**config.mk**
```make
export PLATFORM = ihp-sg13g2
export DESIGN_NAME = slot_arbiter
export DESIGN_NICKNAME = d
export VERILOG_FILES = /design/src/rtl/stall_pkg.sv /design/src/rtl/arb_out_fifo.sv /design/src/rtl/slot_arbiter.sv
export SDC_FILE = /design/constraint.sdc
export NUM_CORES = 1
export LEC_CHECK = 0
export BUFFER_PORTS_ARGS = -buffer_cell sg13g2_buf_2
export CORE_MARGIN = 20
export CORE_UTILIZATION = 30
export CTS_CLUSTER_SIZE = 4
export DETAILED_ROUTE_END_ITERATION = 7
export PLACE_DENSITY = 0.54
export RECOVER_POWER = 50
export SETUP_SLACK_MARGIN = 0.02
export SLEW_MARGIN = 20
export SYNTH_ARGS = -nofsm -noshare
export SYNTH_HDL_FRONTEND = slang
export SYNTH_SLANG_ARGS = --single-unit
```
**constraint.sdc**
```tcl
create_clock -name clk -period 3.5 [get_ports clk]
set_input_delay 0.35 -clock clk [delete_from_list [all_inputs] [get_ports clk]]
set_output_delay 0.35 -clock clk [all_outputs]
set_load 0.005 [all_outputs]
```
**src/rtl/stall_pkg.sv**
```systemverilog
`default_nettype none
// ============================================================================
//  Module      : stall_pkg
//  Description : Shared defaults and helpers for the slot arbiter block.
//                Holds the default requester count and data width, plus the
//                index-width function used to size requester/pointer fields.
//  Revision    : 1.0 - initial release
// ============================================================================
package stall_pkg;

   localparam int c_N_REQ_DEF  = 4;
   localparam int c_DATA_W_DEF = 32;

   // Width needed to hold an index in [0, n-1]; never narrower than 1 bit.
   function automatic int idx_w(input int n);
      return (n > 1) ? $clog2(n) : 1;
   endfunction

endpackage
`default_nettype wire

```
**src/rtl/arb_out_fifo.sv**
```systemverilog
`default_nettype none
// ============================================================================
//  Module      : arb_out_fifo
//  Description : Small synchronous FIFO holding granted words (data + source
//                index) until downstream accepts them. Head word is presented
//                combinationally from storage, so it holds still while no pop
//                occurs.
//  Ports       : clk   - clock, rising edge
//                rst   - synchronous active-high reset (clears storage too)
//                flush - synchronous clear of occupancy
//                push  - write din at tail
//                pop   - remove head word
//                din   - word to write
//                dout  - head word
//                count - current occupancy
//  Revision    : 1.0 - initial release
// ============================================================================
module arb_out_fifo
   import stall_pkg::*;
#(
   parameter int WIDTH = 34,
   parameter int DEPTH = 4,
   parameter int CNT_W = $clog2(DEPTH + 1)
) (
   input  logic             clk,
   input  logic             rst,
   input  logic             flush,
   input  logic             push,
   input  logic             pop,
   input  logic [WIDTH-1:0] din,
   output logic [WIDTH-1:0] dout,
   output logic [CNT_W-1:0] count
);

   localparam int                 c_PTR_W    = idx_w(DEPTH);
   localparam logic [c_PTR_W-1:0] c_PTR_LAST = c_PTR_W'(DEPTH - 1);
   localparam logic [c_PTR_W-1:0] c_PTR_ONE  = c_PTR_W'(1);
   localparam logic [CNT_W-1:0]   c_CNT_FULL = CNT_W'(DEPTH);
   localparam logic [CNT_W-1:0]   c_CNT_ONE  = CNT_W'(1);

   logic [WIDTH-1:0]   r_mem [DEPTH];
   logic [c_PTR_W-1:0] r_wr_ptr;
   logic [c_PTR_W-1:0] r_rd_ptr;
   logic [CNT_W-1:0]   r_count;

   logic w_full;
   logic w_empty;
   logic w_do_push;
   logic w_do_pop;

   // Explicit wrap so DEPTH need not be a power of two.
   function automatic logic [c_PTR_W-1:0] ptr_inc(input logic [c_PTR_W-1:0] p);
      return (p == c_PTR_LAST) ? '0 : p + c_PTR_ONE;
   endfunction

   assign w_full    = (r_count == c_CNT_FULL);
   assign w_empty   = (r_count == '0);
   // A push at full is dropped rather than corrupting the head entry.
   assign w_do_push = push && !w_full;
   assign w_do_pop  = pop && !w_empty;

   always_ff @(posedge clk) begin
      if (rst) begin
         for (int i = 0; i < DEPTH; i++) begin
            r_mem[i] <= '0;
         end
         r_wr_ptr <= '0;
         r_rd_ptr <= '0;
         r_count  <= '0;
      end else if (flush) begin
         r_wr_ptr <= '0;
         r_rd_ptr <= '0;
         r_count  <= '0;
      end else begin
         if (w_do_push) begin
            r_mem[r_wr_ptr] <= din;
            r_wr_ptr        <= ptr_inc(r_wr_ptr);
         end
         if (w_do_pop) begin
            r_rd_ptr <= ptr_inc(r_rd_ptr);
         end
         case ({w_do_push, w_do_pop})
            2'b10:   r_count <= r_count + c_CNT_ONE;
            2'b01:   r_count <= r_count - c_CNT_ONE;
            default: r_count <= r_count;
         endcase
      end
   end

   assign dout  = r_mem[r_rd_ptr];
   assign count = r_count;

   // The arbiter throttles grants so occupancy never exceeds 3; a push at
   // full indicates a broken throttle.
   a_no_overflow: assert property (@(posedge clk) disable iff (rst) !(push && w_full));

endmodule
`default_nettype wire

```
**src/rtl/slot_arbiter.sv**
```systemverilog
`default_nettype none
// ============================================================================
//  Module      : slot_arbiter
//  Description : Round-robin arbiter with burst limit feeding an output FIFO.
//                A grant issued in cycle t opens a data phase in cycle t+1;
//                the granted requester's word (if valid) is queued with its
//                source index. Grants are throttled on FIFO occupancy so the
//                FIFO never overflows even while downstream stalls.
//  Ports       : clk       - clock, rising edge
//                reset     - synchronous active-high reset
//                flush     - synchronous pipeline flush
//                req       - per-requester request
//                in_data   - per-requester word, k at [k*DATA_W +: DATA_W]
//                in_valid  - per-requester data-phase valid
//                stall     - downstream not accepting this cycle
//                grant     - registered one-hot-or-zero grant
//                out_data  - FIFO head word
//                out_valid - FIFO non-empty
//                out_src   - requester index of head word
//  Revision    : 1.0 - initial release
// ============================================================================
module slot_arbiter
   import stall_pkg::*;
#(
   parameter int N_REQ      = c_N_REQ_DEF,
   parameter int DATA_W     = c_DATA_W_DEF,
   parameter int BURST_MAX  = 4,
   parameter int FIFO_DEPTH = 4
) (
   input  logic                      clk,
   input  logic                      reset,
   input  logic                      flush,
   input  logic [N_REQ-1:0]          req,
   input  logic [N_REQ*DATA_W-1:0]   in_data,
   input  logic [N_REQ-1:0]          in_valid,
   input  logic                      stall,
   output logic [N_REQ-1:0]          grant,
   output logic [DATA_W-1:0]         out_data,
   output logic                      out_valid,
   output logic [idx_w(N_REQ)-1:0]   out_src
);

   localparam int                   c_SRC_W     = idx_w(N_REQ);
   localparam int                   c_BURST_W   = $clog2(BURST_MAX + 1);
   localparam int                   c_CNT_W     = $clog2(FIFO_DEPTH + 1);
   localparam int                   c_FIFO_W    = DATA_W + c_SRC_W;
   localparam logic [c_SRC_W-1:0]   c_LAST_INIT = c_SRC_W'(N_REQ - 1);
   localparam logic [c_BURST_W-1:0] c_BURST_MAX = c_BURST_W'(BURST_MAX);
   localparam logic [c_BURST_W-1:0] c_BURST_ONE = c_BURST_W'(1);
   localparam logic [c_CNT_W:0]     c_CNT_LIMIT = (c_CNT_W + 1)'(1);

   // Arbitration state
   logic [N_REQ-1:0]     r_grant;      // grant presented this cycle
   logic [N_REQ-1:0]     r_grant_d;    // grant of the previous cycle: data phase owner
   logic [c_SRC_W-1:0]   r_last;       // last granted requester
   logic [c_BURST_W-1:0] r_burst;      // consecutive grants held by r_last; 0 = no holder

   // Data phase
   logic                 w_push;
   logic [c_SRC_W-1:0]   w_push_src;
   logic [DATA_W-1:0]    w_push_data;
   logic                 w_pop;

   // FIFO
   logic [c_FIFO_W-1:0]  w_fifo_dout;
   logic [c_CNT_W-1:0]   w_count;
   logic [c_CNT_W:0]     w_cnt_after;
   logic                 w_eligible;

   // Selection
   logic [N_REQ-1:0]     w_last_oh;
   logic                 w_others;
   logic                 w_keep;
   logic                 w_rr_found;
   logic [c_SRC_W-1:0]   w_rr_idx;
   logic                 w_win_valid;
   logic [c_SRC_W-1:0]   w_win_idx;
   logic [N_REQ-1:0]     w_win_oh;

   // ------------------------------------------------------------------------
   // Data phase: only the requester granted last cycle is listened to.
   // r_grant_d is cleared by reset/flush, which drops the word belonging to a
   // grant that was in flight when the pipeline was cleared.
   // ------------------------------------------------------------------------
   always_comb begin
      w_push      = 1'b0;
      w_push_src  = '0;
      w_push_data = '0;
      for (int k = 0; k < N_REQ; k++) begin
         if (r_grant_d[k]) begin
            w_push      = in_valid[k];
            w_push_src  = c_SRC_W'(k);
            w_push_data = in_data[k*DATA_W +: DATA_W];
         end
      end
   end

   assign out_valid = (w_count != '0);
   assign w_pop     = out_valid && !stall;

   // Occupancy after this cycle's push/pop; a new grant is issued only when
   // this is at most 1, so one grant in flight plus one data phase can land
   // during a stall without exceeding 3 entries.
   assign w_cnt_after = {1'b0, w_count}
                      + {{c_CNT_W{1'b0}}, w_push}
                      - {{c_CNT_W{1'b0}}, w_pop};
   assign w_eligible  = !stall && !flush && (w_cnt_after <= c_CNT_LIMIT);

   // ------------------------------------------------------------------------
   // Selection
   // ------------------------------------------------------------------------
   always_comb begin
      w_last_oh         = '0;
      w_last_oh[r_last] = 1'b1;
   end

   assign w_others = |(req & ~w_last_oh);

   // The holder keeps the grant until it has BURST_MAX consecutive grants
   // while someone else waits; a sole requester is never cut off.
   assign w_keep = (r_burst != '0) && req[r_last] &&
                   ((r_burst < c_BURST_MAX) || !w_others);

   // Search starts one past the last grantee; the index sum is r_last-wide so
   // it wraps naturally (N_REQ is a power of two), and i == N_REQ lands back
   // on r_last itself as the lowest-priority candidate.
   always_comb begin
      w_rr_found = 1'b0;
      w_rr_idx   = '0;
      for (int i = 1; i <= N_REQ; i++) begin
         if (!w_rr_found && req[r_last + c_SRC_W'(i)]) begin
            w_rr_found = 1'b1;
            w_rr_idx   = r_last + c_SRC_W'(i);
         end
      end
   end

   assign w_win_valid = w_keep || w_rr_found;
   assign w_win_idx   = w_keep ? r_last : w_rr_idx;

   always_comb begin
      w_win_oh            = '0;
      w_win_oh[w_win_idx] = 1'b1;
   end

   always_ff @(posedge clk) begin
      if (reset || flush) begin
         r_grant   <= '0;
         r_grant_d <= '0;
         r_last    <= c_LAST_INIT;
         r_burst   <= '0;
      end else begin
         r_grant_d <= r_grant;
         if (w_eligible && w_win_valid) begin
            r_grant <= w_win_oh;
            r_last  <= w_win_idx;
            if (w_keep) begin
               if (r_burst != c_BURST_MAX) begin
                  r_burst <= r_burst + c_BURST_ONE;
               end
            end else begin
               r_burst <= c_BURST_ONE;
            end
         end else begin
            r_grant <= '0;
            // Throttled cycles do not end a burst, but dropping req does.
            if (!req[r_last]) begin
               r_burst <= '0;
            end
         end
      end
   end

   assign grant = r_grant;

   // ------------------------------------------------------------------------
   // Output FIFO
   // ------------------------------------------------------------------------
   arb_out_fifo #(
      .WIDTH (c_FIFO_W),
      .DEPTH (FIFO_DEPTH),
      .CNT_W (c_CNT_W)
   ) u_fifo (
      .clk   (clk),
      .rst   (reset),
      .flush (flush),
      .push  (w_push),
      .pop   (w_pop),
      .din   ({w_push_src, w_push_data}),
      .dout  (w_fifo_dout),
      .count (w_count)
   );

   assign out_data = w_fifo_dout[DATA_W-1:0];
   assign out_src  = w_fifo_dout[c_FIFO_W-1:DATA_W];

endmodule
`default_nettype wire
```
Yosys cells after proc, flatten, opt, wreduce, memory -nomap -nowiden
Memories as Yosys holds them, arrays and structs flattened. A register that Yosys moved wholly into a read port is not among the register bits.
Index checks and enable logic that the tools add are counted.
W data, S select, Z words.
Word-level totals
  register bits: 20
  RAM bits: 136
  input bits: 140
  output and inout port bits: 39
  logic and storage cells: 121
  memories: 1
Operators by class
  $add $sub $neg: 10
  order comparisons: 9
  equality and inequality tests: 8
  mux-type cells: 50
  bitwise operators: 3
  reduce and logical (&&, ||, !) cells: 33
Memories
  u_fifo.r_mem: depth 4, bits a word 34, read ports 1, clocked after memory_dff 1, write ports 4, line arb_out_fifo.sv:41  | logic [WIDTH-1:0] r_mem [DEPTH];
Operators with widths (count)
  $mux W32: 4
  $mux W34: 1
  $reduce_or A34 Y1: 1
  $mux W2: 12
  $mux W1: 22
  $lt A2 B3 Y1 const B: 5
  $logic_and A1 B1 Y1: 13
  $mux W3: 4
  $bmux W1 S2: 4
  $logic_not A1 Y1: 8
  $add A2 B1 Y2 const B: 3
  $add A3 B1 Y3 const B: 2
  $eq A2 B2 Y1 const B: 3
  $pmux W3 S2: 1
  $reduce_bool A3 Y1: 2
  $add A2 B2 Y2 const B: 2
  $add A3 B1 Y4: 1
  $and A4 B4 Y4: 1
  $demux W1 S2: 2
  $ge A2 B1 Y1 const B: 2
  $le A4 B1 Y1 const B: 1
  $not A4 Y4: 1
  $reduce_or A2 Y1: 2
  $reduce_or A4 Y1: 1
  other kinds (13): 15

Logic depth before layout (Yosys ltp)
Gate-level depths: netlist of run 1.
  depth after elaboration: 18
  gate-level depth with buffers: 11
  gate-level depth less buffers: 6

By module
Synthesis of run 1 repeated with hierarchy kept, for this count alone.
Second synthesis, totals
  cell total of the unflattened synthesis: 818
  area, all modules: 16568.3 um^2
Modules (own cells, without submodules)
  arb_out_fifo: instances 1, cells each 582, area an instance 13722.3 um^2, seq. area each 7103.4 um^2
  slot_arbiter: instances 1, cells each 236, area an instance 2846.0 um^2, seq. area each 636.9 um^2

Least setup slack after synthesis of run 1
Ideal clock, no wire load.
  kind: input to register
  start point: input in_valid[0]
  end point: memory u_fifo.r_mem[3][32]
  library setup time: 127 ps
  arrival time: 1353 ps
  data required time: 3373 ps
  setup slack: 2020 ps
  cell stages on the path: 9
  path buffers: 3
  cell sequence: nor2b_1 > a221oi_1 > nor3_2 > nand3_1 > buf_4 > or2_1 > buf_4 > buf_8 > o21ai_1
RTL lines
  start: declaration: line slot_arbiter.sv:35  | input logic [N_REQ-1:0] in_valid,
  end: declaration: line arb_out_fifo.sv:41

==> results.sh, run 1 <==
export IMPL_yosysSeqAreaShare_pct=49.6
export IMPL_nets=1402
export IMPL_rsz0062_at_grt="no"
export IMPL_ios=179
export IMPL_crit_type="register to register"
export IMPL_drt_initial_drc_count=266
export IMPL_min_period_ns=2.70
export IMPL_synth_comb_area_leader="simple AND/OR/NAND/NOR gates"
export IMPL_drive_gt1_share_pct=14.9
export IMPL_final_cells=1262
export IMPL_whs_ns=0.250
export IMPL_status="finished with violations"
export IMPL_htree_levels=5
export IMPL_drt_wl_total_mm=36.4
export IMPL_finalCritPeriodShare_pct=77.2
export IMPL_drc=0
export IMPL_fin_ws_ns=0.797
export IMPL_arrival_ns=2.94
export IMPL_clock_latency_ns=0.38
export IMPL_reg2regPathDepth=9
export IMPL_fill_cells=3221
export IMPL_cts_buffers=49
export IMPL_coreArea_mm2=0.0507
export IMPL_syn_inst=861
export IMPL_synthMuxAreaShare_pct=12.9
export IMPL_syn2layout_area_growth_pct=26.5
export IMPL_synthFlopType="dfrbpq_1"
export IMPL_setup_tns_ns=0
export IMPL_synth_compound_area_share_pct=12.4
export IMPL_required_ns=3.74
export IMPL_total_power_mw=4.56
export IMPL_die_h_um=268
export IMPL_dpl_hpwl_mm=29.0
export IMPL_initial_core_util_pct=30.8
export IMPL_grt_pass1_vias=7672
export IMPL_dp_cells=1211
export IMPL_syn_avg_cell_area_um2=18.1
export IMPL_die_area_mm2=0.0719
export IMPL_post_cts_resized=0
export IMPL_wire_per_inst_um=28.8
export IMPL_violations="max-fanout violations"
export IMPL_hold_path_depth=3
export IMPL_ys_types=32
export IMPL_die_x_um=268
export IMPL_end_kind="register"
export IMPL_synth_xor_xnor_area_share_pct=0.558
export IMPL_tap_cells=0
export IMPL_cts_tree="built"
export IMPL_synth_seq_cells=158
export IMPL_cp_max_fo=8
export IMPL_yosys_area_share_simple_pct=18.0
export IMPL_numPortBuffers=178
export IMPL_dr_pass1_iters=4
export IMPL_cts_buffer_depth=3
export IMPL_slew_viol_final=0
export IMPL_setup_violations=0
export IMPL_grt_pass1_wl_mm=55.2
export IMPL_grt_max_degree=17
export IMPL_postRouteAntennaNets=0
export IMPL_skew_ns=0.0111
export IMPL_power_leakage_nw=2030
export IMPL_max_slew_margin_pct=80.7
export IMPL_start_kind="register"
export IMPL_peakVddDrop_mv=3.55
export IMPL_postCtsSetupRepairBufs=0
export IMPL_cts_root_buf="buf_8"
export IMPL_antenna_found_initial=0
export IMPL_drv_fanout=1
export IMPL_finalHoldViolations=0
export IMPL_power_density_mw_per_mm2=231
export IMPL_grt_overflow=0
export IMPL_track_usage_pct=6.66
export IMPL_hold_path_class="input pin to register"
export IMPL_ctsHoldBuffers=0
export IMPL_clk_pin_slew_ns=0.03
export IMPL_clkSinkCount=158
export IMPL_viasPerCell=5.70
export IMPL_fmax_mhz=370
export IMPL_max_cap_violations=0
export IMPL_rows=59
export IMPL_dp_slack_ns=0.998
export IMPL_ys_warn_count=1
export IMPL_place_congestion=0.579
export IMPL_synth_area_mm2=0.0156
export IMPL_vias=7191
export IMPL_antennaDiodeCount=0
export IMPL_tightest_slew_ns=0.483
==> power breakdown <==
group | switching (mW) | internal (mW)
Combinational | 0.0727 | 0.0701
Clock | 0.607 | 1.36
Sequential | 0.00162 | 2.45
Total | 0.681 | 3.87
==> metrics by stage <==
step	utilization (%)	cell area, um2
6_report	38.9	19800
5_1_grt	38.9	19800
4_1_cts	39.1	19800
3_5_place_dp	36.1	18300
3_3_place_gp	36.1	18300
2_1_floorplan	-	16800
==> critical path, stage by stage, from the launching register on <==
cell and delay [ns]:
dfrbpq_1 0.30, buf_1 0.20, nor2b_2 0.16, a221oi_1 0.18, nor3_1 0.44, nand3_1 0.49
or2_1 0.31, buf_1 0.20, buf_1 0.19, o21ai_1 0.11
==> layout make-up <==
class / instances / area, um2 / share of cell area (%)
sequential: 158 / 7740 / 39.2
multi-input combinational: 574 / 6840 / 34.6
timing repair buffer: 281 / 2290 / 11.6
clock buffer: 49 / 1500 / 7.62
tie: 158 / 1150 / 5.81
inverter: 40 / 218 / 1.10
clock inverter: 2 / 10.9 / 0.0551
==> final timing paths <==
| check | end | startpoint | slack [ns] |
|---|---|---|---|
| worst max-delay path | u_fifo.r_mem[3][5] | r_grant_d[2] | 0.80 |
| worst min-delay path | u_fifo.count[1] | stall | 0.25 |
| worst max register to register | u_fifo.r_mem[3][5] | r_grant_d[2] | 0.80 |
| worst min register to register | r_grant_d[3] | grant[3] | 0.27 |
==> routing by layer <==
metal   wire [um]  GRT usage, %  vias to the layer above  part of all wire [%]
Metal1          -             -                     3878                     -
Metal2      18900          15.5                     3285                    52
Metal3      17400          11.6                       28                    48
Metal4         92             0                        0                  0.25
Metal5          0             0                        -                     0
==> cell usage after synthesis (35+ instances only) <==
cell	count	area share [%]
a22oi_1	67	4.7
nor2_1	92	4.3
inv_1	40	1.4
o21ai_1	114	6.6
nor3_1	42	2.4
buf_1	66	3.1
nand3b_1	68	5.5
nor2b_1	44	2.6
mux4_1	36	8.8
dfrbpq_1	158	50
mux2_1	35	4.1
==> registers in the layout (all words and copies together), names as in the netlist, named ones only <==
register         flops
u_fifo.r_mem       136
grant                4
r_grant_d            4
r_burst              3
u_fifo.count         3
r_last               2
u_fifo.r_rd_ptr      2
u_fifo.r_wr_ptr      2
==> placed cells by master, fill, tap and decap left out <==
cell,n
tiehi,158
xnor2_1,3
nand4_1,1
a221oi_1,3
nand3_1,3
mux2_1,35
nand2b_1,10
nor2b_2,1
nor2_1,92
or3_1,3
or2_1,7
nor2b_1,44
nand3b_1,68
dfrbpq_1,158
a21o_1,2
or4_1,1
o21ai_1,114
a21oi_1,12
buf_1,143
and2_1,8
inv_1,42
buf_2,138
buf_16,16
nand2_1,12
buf_8,33
mux4_1,36
nor4_1,4
nor3_1,43
xor2_1,3
a22oi_1,67
and3_1,2
==> cell families after synthesis <==
group / after synthesis
xor+xnor: 6
compound gates: 198
flops: 158
other cells: 1
mux: 71
buf+inv: 128
simple gates: 299
(Power assumes the default switching activity.)
==> run 2: changes to the inputs <==
==> constraint.sdc (replaced) <==
create_clock -name clk -period 2.5 [get_ports clk]
set_input_delay 0.25 -clock clk [delete_from_list [all_inputs] [get_ports clk]]
set_output_delay 0.25 -clock clk [all_outputs]
set_load 0.005 [all_outputs]
==> results.sh, run 2 (synthesis gave the netlist of run 1 again) <==
export IMPL_status="finished with violations"
export IMPL_regArea_mm2=0.00774
export IMPL_die_x_um=268
export IMPL_regMostFlops="u_fifo.r_mem"
export IMPL_hold_path_class="input pin to register"
export IMPL_setup_violations=0
export IMPL_switching_power_uw=968
export IMPL_wire_per_inst_um=29.0
export IMPL_coreArea_mm2=0.0507
export IMPL_p_comb_share_pct=3.1
export IMPL_skew_ns=0.00615
export IMPL_syn2layout_area_growth_pct=26.8
export IMPL_antenna_found_initial=0
export IMPL_drt_initial_drc_count=278
export IMPL_max_slew_margin_pct=81.2
export IMPL_cts_buffers=49
export IMPL_required_ns=2.74
export IMPL_clock_latency_ns=0.37
export IMPL_p_int_mw=5.42
export IMPL_post_cts_resized=0
export IMPL_drv_fanout=1
export IMPL_initial_core_util_pct=30.8
export IMPL_dr_pass1_iters=4
export IMPL_crit_type="register to register"
export IMPL_die_h_um=268
export IMPL_peakVddDrop_mv=7.06
export IMPL_tap_cells=0
export IMPL_violations="max-fanout violations"
export IMPL_setup_tns_ns=0
export IMPL_slew_viol_final=0
export IMPL_antennaDiodeCount=0
export IMPL_vias=7192
export IMPL_mostFrequentLayoutCells="dfrbpq_1, tiehi, buf_1"
export IMPL_drc=0
export IMPL_rsz0062_at_grt="no"
export IMPL_ios=179
export IMPL_min_period_ns=2.12
export IMPL_cp_cell_sequence="buf_1, nor2b_2, a221oi_1, nor3_2, nand3_1, buf_1, buf_1, buf_1, nand3b_1, o21ai_1"
export IMPL_place_congestion=0.576
export IMPL_clkSinkCount=158
export IMPL_total_power_mw=6.39
export IMPL_switching_share_pct=15.2
export IMPL_cp_max_fo=8
export IMPL_fmax_mhz=471
export IMPL_grt_overflow=0
export IMPL_largest_reg_flops=136
export IMPL_cts_tree="built"
export IMPL_crit_top_cell="buf_1"
export IMPL_arrival_ns=2.36
export IMPL_nets=1406
export IMPL_grt_pass1_vias=7928
export IMPL_seqPwrFrac_pct=53.6
export IMPL_final_util_pct=39.0
export IMPL_viasPerCell=5.68
export IMPL_grt_pass1_wl_mm=56.5
export IMPL_start_kind="register"
export IMPL_clk_pin_slew_ns=0.03
export IMPL_finalHoldViolations=0
export IMPL_track_usage_pct=6.80
export IMPL_grt_max_degree=17
export IMPL_htree_levels=5
export IMPL_cpMaxStageDelayCell="a221oi_1"
export IMPL_power_leakage_nw=2030
export IMPL_numPortBuffers=178
export IMPL_tightest_slew_ns=0.472
export IMPL_multi_input_area_mm2=0.00685
export IMPL_drt_wl_total_mm=36.8
export IMPL_power_density_mw_per_mm2=323
export IMPL_p_clk_share_pct=43.3
export IMPL_cts_root_buf="buf_8"
export IMPL_cts_buffer_depth=3
export IMPL_dpl_hpwl_mm=28.7
export IMPL_die_area_mm2=0.0719
export IMPL_ctsHoldBuffers=0
export IMPL_end_kind="register"
export IMPL_critPathMaxStageDelay_ns=0.34
export IMPL_rows=59
export IMPL_max_cap_violations=0
export IMPL_fill_cells=3208
export IMPL_postCtsSetupRepairBufs=0
export IMPL_postRouteAntennaNets=0
export IMPL_finalCritPeriodShare_pct=85.0
export IMPL_drive_gt1_share_pct=15.2
## run 2: cell count changes in the layout (fill, tap and decap cells not counted), sizes merged
cell,before,now
buf,330,334
## run 2: area by class of cell
type | instances | area share (%)
Sequential cell | 158 | 39.1
Multi-Input combinational cell | 574 | 34.6
Timing Repair Buffer | 285 | 11.8
Clock buffer | 49 | 7.60
Tie cell | 158 | 5.79
Inverter | 40 | 1.10
Clock inverter | 2 | 0.0550
## run 2: power groups by stage
stage | Combinational, mW | Clock, mW | Sequential, mW
after global placement | 0.195 | 0 | 3.45
after CTS | 0.197 | 2.81 | 3.42
final | 0.199 | 2.77 | 3.43
after detailed placement | 0.196 | 0 | 3.45
after floorplan | 0.102 | 0 | 3.45
after global routing | 0.222 | 2.93 | 3.42
## run 2: worst max-delay path, delay by kind of cell (launching register included)
family | cells | cell delay [ns]
simple gates | 4 | 0.53
buf+inv | 4 | 0.87
flops | 1 | 0.18
compound gates | 2 | 0.40
## run 2: worst paths after layout
kind	startpoint	end	slack, ns	depth (start not counted)
worst max register to register	r_grant_d[2]	u_fifo.r_mem[3][26]	0.38	10
worst max-delay path	r_grant_d[2]	u_fifo.r_mem[3][26]	0.38	10
worst min register to register	grant[3]	r_grant_d[3]	0.26	1
worst min-delay path	stall	u_fifo.count[1]	0.15	3
## run 2: stage by stage
stage	hold WS (ns)	std cells	setup WS (ns)	area [um2]
global route	0.140	1266	0.147	19800
detailed placement	0.262	1215	0.378	18400
CTS	0.0797	1266	0.347	19900
floorplan	0.263	1018	1.08	16800
global placement	0.261	1215	0.485	18400
finish	0.152	1266	0.375	19800
## run 2: per-layer routing
metal / wire length, um / track usage, % / vias up
Metal4: 322 / 0 / 0
Metal5: 0 / 0 / -
Metal1: - / - / 3876
Metal2: 18900 / 15.6 / 3267
Metal3: 17500 / 11.9 / 49
==> run 3: changes to the inputs <==
==> constraint.sdc (replaced) <==
create_clock -name clk -period 2 [get_ports clk]
set_input_delay 0.2 -clock clk [delete_from_list [all_inputs] [get_ports clk]]
set_output_delay 0.2 -clock clk [all_outputs]
set_load 0.005 [all_outputs]
==> results.sh, run 3 (synthesis gave the netlist of run 1 again) <==
export IMPL_status="finished with violations"
export IMPL_violations="max-fanout violations"
export IMPL_drive_gt1_share_pct=17.2
export IMPL_setup_tns_ns=0
export IMPL_fmax_mhz=546
export IMPL_regMostFlops="u_fifo.r_mem"
export IMPL_placed_area_mm2=0.0185
export IMPL_setup_violations=0
export IMPL_fin_ws_ns=0.170
export IMPL_cts_buffers=49
export IMPL_end_kind="primary output"
export IMPL_multi_input_area_mm2=0.00685
export IMPL_min_period_ns=1.83
export IMPL_tightest_slew_ns=0.392
export IMPL_vias=7193
export IMPL_cts_root_buf="buf_8"
export IMPL_tap_cells=0
export IMPL_peakVddDrop_mv=4.82
export IMPL_ios=179
export IMPL_grt_max_degree=17
export IMPL_drt_wl_total_mm=37.1
export IMPL_fill_cells=3191
export IMPL_grt_pass1_wl_mm=56.4
export IMPL_grt_pass1_vias=7877
export IMPL_critical_path_top_delay_family="buffers and inverters"
export IMPL_viasPerCell=5.65
export IMPL_clkSinkCount=158
export IMPL_final_util_pct=39.3
export IMPL_htree_levels=5
export IMPL_clock_latency_ns=0.37
export IMPL_largest_reg_flops=136
export IMPL_final_common_cell="buf_2"
export IMPL_crit_type="register to primary output"
export IMPL_regToRegStartpoint="r_grant_d[1]"
export IMPL_slew_viol_final=0
export IMPL_nets=1413
export IMPL_finalHoldViolations=0
export IMPL_antennaDiodeCount=0
export IMPL_power_leakage_nw=2020
export IMPL_dpl_hpwl_mm=28.8
export IMPL_drc=0
export IMPL_antenna_found_initial=0
export IMPL_critPathMaxStageDelay_ns=0.42
export IMPL_coreArea_mm2=0.0507
export IMPL_postRouteAntennaNets=0
export IMPL_r2r_setup_slack_ns=0.24
export IMPL_drt_initial_drc_count=229
export IMPL_die_x_um=268
export IMPL_clk_pin_slew_ns=0.03
export IMPL_arrival_ns=1.63
export IMPL_max_slew_margin_pct=84.4
export IMPL_place_congestion=0.580
export IMPL_initial_core_util_pct=30.8
export IMPL_die_h_um=268
export IMPL_cpMaxStageDelayCell="dfrbpq_1"
export IMPL_die_area_mm2=0.0719
export IMPL_regArea_mm2=0.00774
export IMPL_wire_per_inst_um=29.1
export IMPL_syn2layout_area_growth_pct=27.7
export IMPL_total_power_mw=7.98
export IMPL_max_cap_violations=0
export IMPL_rsz0062_at_grt="no"
export IMPL_dp_slack_ns=0.0581
export IMPL_grt_overflow=0
export IMPL_finalInstanceArea_mm2=0.0199
export IMPL_skew_ns=0.00455
export IMPL_cts_buffer_depth=3
export IMPL_dr_pass1_iters=4
export IMPL_drv_fanout=1
export IMPL_cts_tree="built"
export IMPL_hp_start="stall"
export IMPL_cp_num_buf_inv=2
export IMPL_track_usage_pct=6.78
export IMPL_hold_path_class="input pin to register"
export IMPL_numPortBuffers=178
export IMPL_cp_max_fo=8
export IMPL_mostFrequentLayoutCells="buf_2, dfrbpq_1, tiehi"
export IMPL_finalCritPeriodShare_pct=91.5
export IMPL_cp_cell_sequence="buf_1, mux4_1, buf_2"
export IMPL_required_ns=1.80
export IMPL_rows=59
export IMPL_power_density_mw_per_mm2=400
export IMPL_start_kind="register"
## run 3: changes by cell type in the layout (fill, tap and decap cells not counted), sizes merged
| cell | before | now |
|---|---|---|
| buf | 334 | 341 |
## run 3: tightest hold or removal path, delay by kind of cell
family                 cells  cell delay, ns
AOI/OAI and AO/OA          1            0.07
buffers and inverters      1            0.09
and+or+nand+nor            1            0.07
## run 3: report_power, final
group	internal (mW)	switching [mW]
Combinational	0.124	0.128
Clock	2.37	1.07
Sequential	4.28	0.00251
## run 3: worst paths after layout
kind | cells after the start | endpoint
setup reg to reg | 8 | u_fifo.r_mem[1][27]
setup / recovery | 3 | out_data[9]
hold / removal | 3 | u_fifo.count[1]
hold reg to reg | 1 | r_grant_d[3]
## run 3: area by class of cell
class	instances	share of cell area [%]
clock buffer	49	7.55
timing repair buffer	292	12.4
clock inverter	2	0.0546
sequential	158	38.8
tie	158	5.75
inverter	40	1.09
multi-input combinational	574	34.4
## run 3: per-layer routing
metal	track usage [%]	share of wire (%)	up-vias	wire length (um)
Metal1	-	-	3894	-
Metal2	15.8	52	3256	19200
Metal3	11.7	47	43	17600
Metal4	0	0.79	0	294
Metal5	0	0	-	0
## run 3: metrics by stage
step	std cells	hold WS, ns
final	1273	0.104
after global routing	1273	0.0915
after CTS	1272	0.0563
after detailed placement	1221	0.277
after global placement	1221	0.272
after floorplan	1018	0.263
## run 3: timing repair
action / in CTS / in global routing
hold buffers: 0 / 0
setup endpoints to repair: 0 / 54
gates resized for setup: 0 / 2
setup buffers: 0 / 1
